$ cat config.mk
export PLATFORM = ihp-sg13g2
export DESIGN_NAME = scan_sel_gen
export DESIGN_NICKNAME = d
export VERILOG_FILES = /design/src/rtl/scan_sel_gen.sv
export SDC_FILE = /design/constraint.sdc
export NUM_CORES = 1
export LEC_CHECK = 0
export BUFFER_PORTS_ARGS = -buffer_cell sg13g2_buf_2
export CORE_MARGIN = 25
export CORE_UTILIZATION = 25
export CTS_CLUSTER_DIAMETER = 120
export CTS_CLUSTER_SIZE = 8
export DETAILED_ROUTE_END_ITERATION = 8
export PLACE_DENSITY_LB_ADDON = 0.08
export REMOVE_ABC_BUFFERS = 1
export SETUP_SLACK_MARGIN = 0.4
export SYNTH_ARGS = -nofsm -noshare
export SYNTH_HDL_FRONTEND = slang
export SYNTH_SLANG_ARGS = --single-unit
export TNS_END_PERCENT = 5
$ cat constraint.sdc
create_clock -name clk -period 0.8 [get_ports clk]
set_input_delay 0.16 -clock clk [delete_from_list [all_inputs] [get_ports clk]]
set_output_delay 0.16 -clock clk [all_outputs]
set_load 0.03 [all_outputs]
$ cat src/rtl/scan_sel_gen.sv
// Time-multiplexed digit scanner that drives a 2-to-4 decoder, blanking its enable around every select change.
// Optional leading-zero blanking is compiled in with `define SCAN_LZ_BLANK_EN.
module scan_sel_gen #(
  parameter int DIV   = 4,
  parameter int GUARD = 2
) (
  input  logic        clk,
  input  logic        rst_n,
  input  logic        run,
  input  logic [15:0] dig_in,
  input  logic        dig_ld,
  output logic [1:0]  sel,
  output logic        sel_en,
  output logic [3:0]  hex_out,
  output logic        frame_done
);

  localparam int SW = (DIV > 1) ? $clog2(DIV) : 1;
  localparam int GW = (GUARD > 1) ? $clog2(GUARD) : 1;
  localparam logic [SW-1:0] SLOT_LAST  = SW'(DIV - 1);
  localparam logic [GW-1:0] GUARD_LAST = GW'(GUARD - 1);

  typedef enum logic [1:0] {IDLE, ACTIVE, GUARD_S} state_t;

  state_t        state;
  logic [SW-1:0] slot_cnt;
  logic [GW-1:0] guard_cnt;
  logic [15:0]   pending;
  logic [15:0]   active;

  logic [15:0] next_frame;
  logic [1:0]  sel_inc;
  logic        wrap;
  logic [15:0] active_adv;
  logic        en_cur;
  logic        en_adv;

  // A load strobe coinciding with a frame start wins over the pending copy.
  assign next_frame = dig_ld ? dig_in : pending;
  assign sel_inc    = sel + 2'd1;
  assign wrap       = (sel == 2'd3);
  assign active_adv = wrap ? next_frame : active;

  function automatic logic [3:0] nib(input logic [15:0] a, input logic [1:0] s);
    return a[{s, 2'b00} +: 4];
  endfunction

`ifdef SCAN_LZ_BLANK_EN
  function automatic logic lz_en(input logic [15:0] a, input logic [1:0] s);
    case (s)
      2'd3:    return a[15:12] != 4'd0;
      2'd2:    return a[15:8]  != 8'd0;
      2'd1:    return a[15:4]  != 12'd0;
      default: return 1'b1;
    endcase
  endfunction
  assign en_cur = lz_en(active, sel);
  assign en_adv = lz_en(active_adv, sel_inc);
`else
  assign en_cur = 1'b1;
  assign en_adv = 1'b1;
`endif

  always_ff @(posedge clk or negedge rst_n) begin
    if (!rst_n) begin
      state      <= IDLE;
      slot_cnt   <= '0;
      guard_cnt  <= '0;
      pending    <= '0;
      active     <= '0;
      sel        <= '0;
      sel_en     <= 1'b0;
      hex_out    <= '0;
      frame_done <= 1'b0;
    end else begin
      frame_done <= 1'b0;
      if (dig_ld) pending <= dig_in;
      case (state)
        IDLE: begin
          if (run) begin
            state     <= ACTIVE;
            sel       <= 2'd0;
            sel_en    <= 1'b1;
            active    <= next_frame;
            hex_out   <= next_frame[3:0];
            slot_cnt  <= '0;
            guard_cnt <= '0;
          end
        end
        ACTIVE: begin
          if (!run) begin
            state     <= IDLE;
            sel_en    <= 1'b0;
            slot_cnt  <= '0;
            guard_cnt <= '0;
          end else if (slot_cnt == SLOT_LAST) begin
            slot_cnt <= '0;
            if (GUARD == 0) begin
              sel        <= sel_inc;
              sel_en     <= en_adv;
              hex_out    <= nib(active_adv, sel_inc);
              active     <= active_adv;
              frame_done <= wrap;
            end else begin
              state     <= GUARD_S;
              sel_en    <= 1'b0;
              guard_cnt <= '0;
            end
          end else begin
            slot_cnt <= slot_cnt + SW'(1);
          end
        end
        GUARD_S: begin
          if (!run) begin
            state     <= IDLE;
            sel_en    <= 1'b0;
            slot_cnt  <= '0;
            guard_cnt <= '0;
          end else begin
            // Select moves on the first guard edge so it settles before enable returns.
            if (guard_cnt == '0) begin
              sel        <= sel_inc;
              hex_out    <= nib(active_adv, sel_inc);
              active     <= active_adv;
              frame_done <= wrap;
            end
            if (guard_cnt == GUARD_LAST) begin
              state     <= ACTIVE;
              sel_en    <= en_cur;
              guard_cnt <= '0;
            end else begin
              guard_cnt <= guard_cnt + GW'(1);
            end
          end
        end
        default: state <= IDLE;
      endcase
    end
  end

endmodule

# [Word-level counts from Yosys, hierarchy flattened]
# Index checks and enable logic that the tools add are counted.
[totals] mem_count=0 register_bits=45 latch_bits=0 out_inout_bits=8 ramBits=0 romBits=0 in_bits=20 elab_cells=68
[op_classes] eq_ne=10 magnitude_cmp=0 bitwise=0 n_div=0 muxes=37 reduce_logical=8 addsub=3 n_shift=1 multipliers=0
[op_table] cell="16-bit two-way mux" n=5
[op_table] cell="16-bit case mux with 2 select lines" n=1
[op_table] cell="2-bit two-way mux" n=11
[op_table] cell="16-bit by 5-bit indexed part select with 4-bit output" n=1
[op_table] cell="4-bit two-way mux" n=3
[op_table] cell="2-bit case mux with 3 select lines" n=2
[op_table] cell="1-bit two-way mux" n=11
[op_table] cell="3-bit AND reduction" n=3
[op_table] cell="2-bit inequality test, second input constant" n=4
[op_table] cell="4-bit case mux with 2 select lines" n=1
[op_table] cell="4-bit AND reduction" n=2
[op_table] cell="2-bit equality test, second input constant" n=3
[op_table] cell="3-bit inequality test, second input constant" n=2
[op_table] cell="1-bit case mux with 3 select lines" n=2
[op_table] cell="2-bit by 1-bit adder with 2-bit output, second input constant" n=2
[op_table] cell="2-bit case mux with 2 select lines" n=1
[op_table] cell="3-bit nonzero test" n=1
[op_table] cell="2-bit by 1-bit equality test with 1-bit output, second input constant" n=1
[op_table] cell="2-bit logical NOT" n=1
[op_table] cell="2-bit nonzero test" n=1
[op_table] cell="1-bit adder, second input constant" n=1

# [Logic depth before layout (Yosys ltp)]
[depth] ltp_word=6 mapped_depth=6 depth_no_buf=4

# [Worst setup path after synthesis]
# OpenSTA, ideal clock, no wires.
[synth_timing] path_type="register to register" startpoint="reg sel[1]" endpoint="reg active[10]" setup_time_ps=122 path_stages_with_launch=6 synth_period_minus_slack_ps=1037 t_required_ps=678 path_slack_ps=-237 arrival_time_ps=915 path_buffers=2 cell_sequence="dfrbpq_1 > buf_8 > nand3b_1 > a21oi_2 > buf_8 > mux2_1"
[synth_between] elab_chain_cells=5
[synth_lines] element="start, declared" line_no="12" source="output logic [1:0] sel,"
[synth_lines] element="start signal, assigned" line_no="99" source="sel <= sel_inc;"
[synth_lines] element="start signal, assigned" line_no="122" source="sel <= sel_inc;"
[synth_lines] element="2-bit equality test" line_no="41" source="assign wrap = (sel == 2'd3);"
[synth_lines] element="16-bit two-way mux" line_no="42" source="assign active_adv = wrap ? next_frame : active;"
[synth_lines] element="16-bit two-way mux" line_no="121" source="if (guard_cnt == '0) begin"
[synth_lines] element="16-bit two-way mux" line_no="114" source="if (!run) begin"
[synth_lines] element="16-bit case mux with 2 select lines" line_no="78" source="case (state)"
[synth_lines] element="end signal, assigned" line_no="84" source="active <= next_frame;"
[synth_lines] element="end signal, assigned" line_no="102" source="active <= active_adv;"
[synth_lines] element="end signal, assigned" line_no="124" source="active <= active_adv;"
[synth_lines] element="end, declared" line_no="29" source="logic [15:0] active;"
# No other way between the ends. The select of a mux whose other input is x is not followed.
# A chain may end at the register's enable or synchronous reset.

# [Worst setup path after layout]
[layout_timing] startpoint="reg sel[1]" endpoint="reg active[5]"
# The elaborated chain is that of the path after synthesis.

==> results.toml <==
[run_status]
outcome = "finished with violations"
failed_checks = "negative setup slack"

[floorplan]
nWellTaps = 0
core_area_um2 = 13000
initial_util = 0.256
ioPinCount = 28
die_h_um = 165
die_boundary_width_um = 165
floorplan.die_area_um2 = 27300
rows = 30

[logic_synthesis]
synth_commonest_cells = "41 x sg13g2_dfrbpq_1, 28 x sg13g2_mux2_1, 11 x sg13g2_o21ai_1, 10 x sg13g2_a22oi_1, 7 x sg13g2_inv_1"
synthTopCellsByArea = "sg13g2_dfrbpq_1 60%, sg13g2_mux2_1 15%, sg13g2_mux2_2 3.6%"
synth.yosys.seq_area_share = 0.604
yosys.cell_types.count = 23
synthesis.instances = 143
number_of_register_bits_inferred_by_synthesis = 41
top_reg_cell_synth = "sg13g2_dfrbpq_1"
synth_most_common_cell = "sg13g2_dfrbpq_1"
yosys_warnings = 1
synthesis.area_per_instance_um2 = 23.3
library_cell_with_the_largest_summed_area_after_synthesis = "sg13g2_dfrbpq_1"
yosys.area.top_type_share = 0.604
synthesis.area_um2 = 3330

[global_route]
grt.overflow.total = 0
grt_pass1_vias = 1417
pin_count_of_the_biggest_net_entering_global_routing = 9
gr-usage-all-layers = 0.0327
grt_antenna_before_repair = 0
grt_first_pass_wirelength_um = 9320

[hold_path]
hold_class = "in2reg"
hold_start = "dig_in[15]"

[layout]
fin_nets = 226
area.growth.synth_to_final_pct = 27.0
multi_input_comb_area_um2 = 1160
sequential_cell_area_um2 = 2020
antenna_cells = 0
drive_above_1_share = 0.384
post-route-cell-area_um2 = 4220
layout.filler_cells = 835

[placed_design]
placement.io_buffers = 27
gp_congestion = 0.448
dp_hpwl_um = 4460
placedInstanceArea_um2 = 3790

[clock_tree]
cts_tree = "done"
clock_sinks = 41
cts_made_buffers = 9
clk-insertion-delay-late_ns = 0.23
cts-root-to-sink-buffers = 2
cts.reportedPaths.clkPinSlew_ns = 0.05
clock_h_tree_levels = 3
clock-root-buffer = "sg13g2_buf_4"
postCtsHoldBufs = 0

[pwr]
ir_drop_mv = 10.4
powerDensity_nw_per_um2 = 1080
leakage_uw = 0.580
total_power_uw = 4560

[timing]
setup_violations = 19
max_slew_violation_count = 0
worst_slew_pin_slew_ns = 0.173
min_period_over_period = 1.06
finalHoldViolCount = 0
fin_ws_ns = -0.0449
finClkSkew_ns = 0.00428
final.min_clock_period_ns = 0.845
grt_setup_unrepaired = "yes"
drv_fanout = 0
fmax_mhz = 1180
slew_headroom = 0.931

[worst_setup_path]
timing.critical_path.slowest_stage_cell = "sg13g2_dfrbpq_2"
critical_path.endpoint = "active[5]$_DFFE_PN0P_"
critical_path_class = "reg2reg"
worst_ep_arrival_time_ns = 0.96
timing.critical_path.buf_inv = 1
critical_path.startpoint_type = "flop"
worst_setup_path_startpoint = "sel[1]$_DFFE_PN0P_"
worstPathCellList = "nand3b_1, a21oi_2, buf_8, mux2_2"
cp_num_cells = 4
worst_r2r_path_depth = 4
endpoint_kind = "flop"
cpPeakStageDelay_ns = 0.20
worst-r2r-setup-slack_ns = -0.04
regToRegEndpoint = "active[5]$_DFFE_PN0P_"
cp_data_required_time_ns = 0.92
rr_startpoint = "sel[1]$_DFFE_PN0P_"
critical_path_peak_fanout = 8
critPathTopFamily = "flip-flops"

[routing]
detail_route.vias_per_cell = 5.74
dr_wl_metal4_um = 20
routed-wl-metal3_um = 2770
drc_errors = 0
num_vias = 1211
drt_pre_antenna_iters = 2
topRoutingLayerUsed = "Metal4"
metal2_length_um = 3230
detailedRoute.firstIterationViolations = 25
ant_nets = 0
wirelength_um = 6020
routedWlPerCell_um = 28.5

[job]
max_cap_viol_count = 0
repair_timing:
action                     4_1_cts  5_1_grt
pin swaps                        2        4
setup endpoints to repair       49       61
setup buffers                    4        0
gates resized for setup         28       13
layer usage:
layer / vias up / global-route usage
Metal4: 0 / 0
Metal1: 667 / -
Metal2: 541 / 0.0796
Metal5: - / 0
Metal3: 3 / 0.0539
through the flow:
stage / std cells / setup TNS, ns / setup slack [ns] / utilization / hold WS (ns)
final: 211 / -0.403 / -0.0449 / 0.325 / 0.131
after global routing: 211 / -1.45 / -0.0891 / 0.325 / 0.108
after CTS: 211 / -0.572 / -0.0486 / 0.320 / 0.115
after detailed placement: 191 / -0.400 / -0.0760 / 0.291 / 0.290
after global placement: 191 / -0.345 / -0.0710 / 0.291 / 0.291
after floorplan: 135 / -4.66 / -0.330 / - / 0.243
cells by family after synthesis:
family / Yosys count / synth area share
mux: 34 / 0.189
buf+inv: 15 / 0.0524
simple gates: 25 / 0.0682
flops: 41 / 0.604
compound gates: 28 / 0.0866
report_power, final:
group / switching (uW) / internal [uW]
combinational: 196 / 320
clock: 488 / 439
sequential: 77.3 / 3040
total: 761 / 3800
registers in the layout, summed over array words and instances (netlist names):
signal / flops
active: 12
frame_done: 1
guard_cnt: 1
hex_out: 4
pending: 16
sel: 2
sel_en: 1
slot_cnt: 2
state: 2
how the worst min path moves through the flow:
stage | endpoint | slack (ns) | cells past startpoint
after global placement | hex_out[0]$_DFFE_PN0P_ | 0.29 | 2
after detailed placement | hex_out[0]$_DFFE_PN0P_ | 0.29 | 2
final | pending[15]$_DFF_PN0_ | 0.13 | 2
after floorplan | state[0]$_DFFE_PN0P_ | 0.24 | 2
after CTS | pending[15]$_DFF_PN0_ | 0.12 | 2
after global routing | pending[15]$_DFF_PN0_ | 0.11 | 2
cell usage in the layout, fill, tap and decap left out, drive strengths merged:
cell,instances
a21o,3
a21oi,4
a22oi,10
and2,3
and3,1
buf,69
dfrbpq,41
inv,14
mux2,34
nand2,5
nand2b,5
nand3,1
nand3b,1
nor2,4
nor2b,4
nor3,1
o21ai,11
layout make-up:
| class | instances | share of cell area |
|---|---|---|
| Sequential cell | 41 | 0.479 |
| Multi-Input combinational cell | 87 | 0.275 |
| Timing Repair Buffer | 60 | 0.197 |
| Clock buffer | 9 | 0.0309 |
| Inverter | 7 | 0.00945 |
| Clock inverter | 7 | 0.00902 |
worst reg2reg max path: cells and delay by family (launching register included):
kind	cells	stage delay [ns]
compound gates	1	0.13
flops	1	0.20
simple gates	1	0.10
mux	1	0.17
buf+inv	1	0.12
No activity file was read; power rests on OpenSTA's default activity.
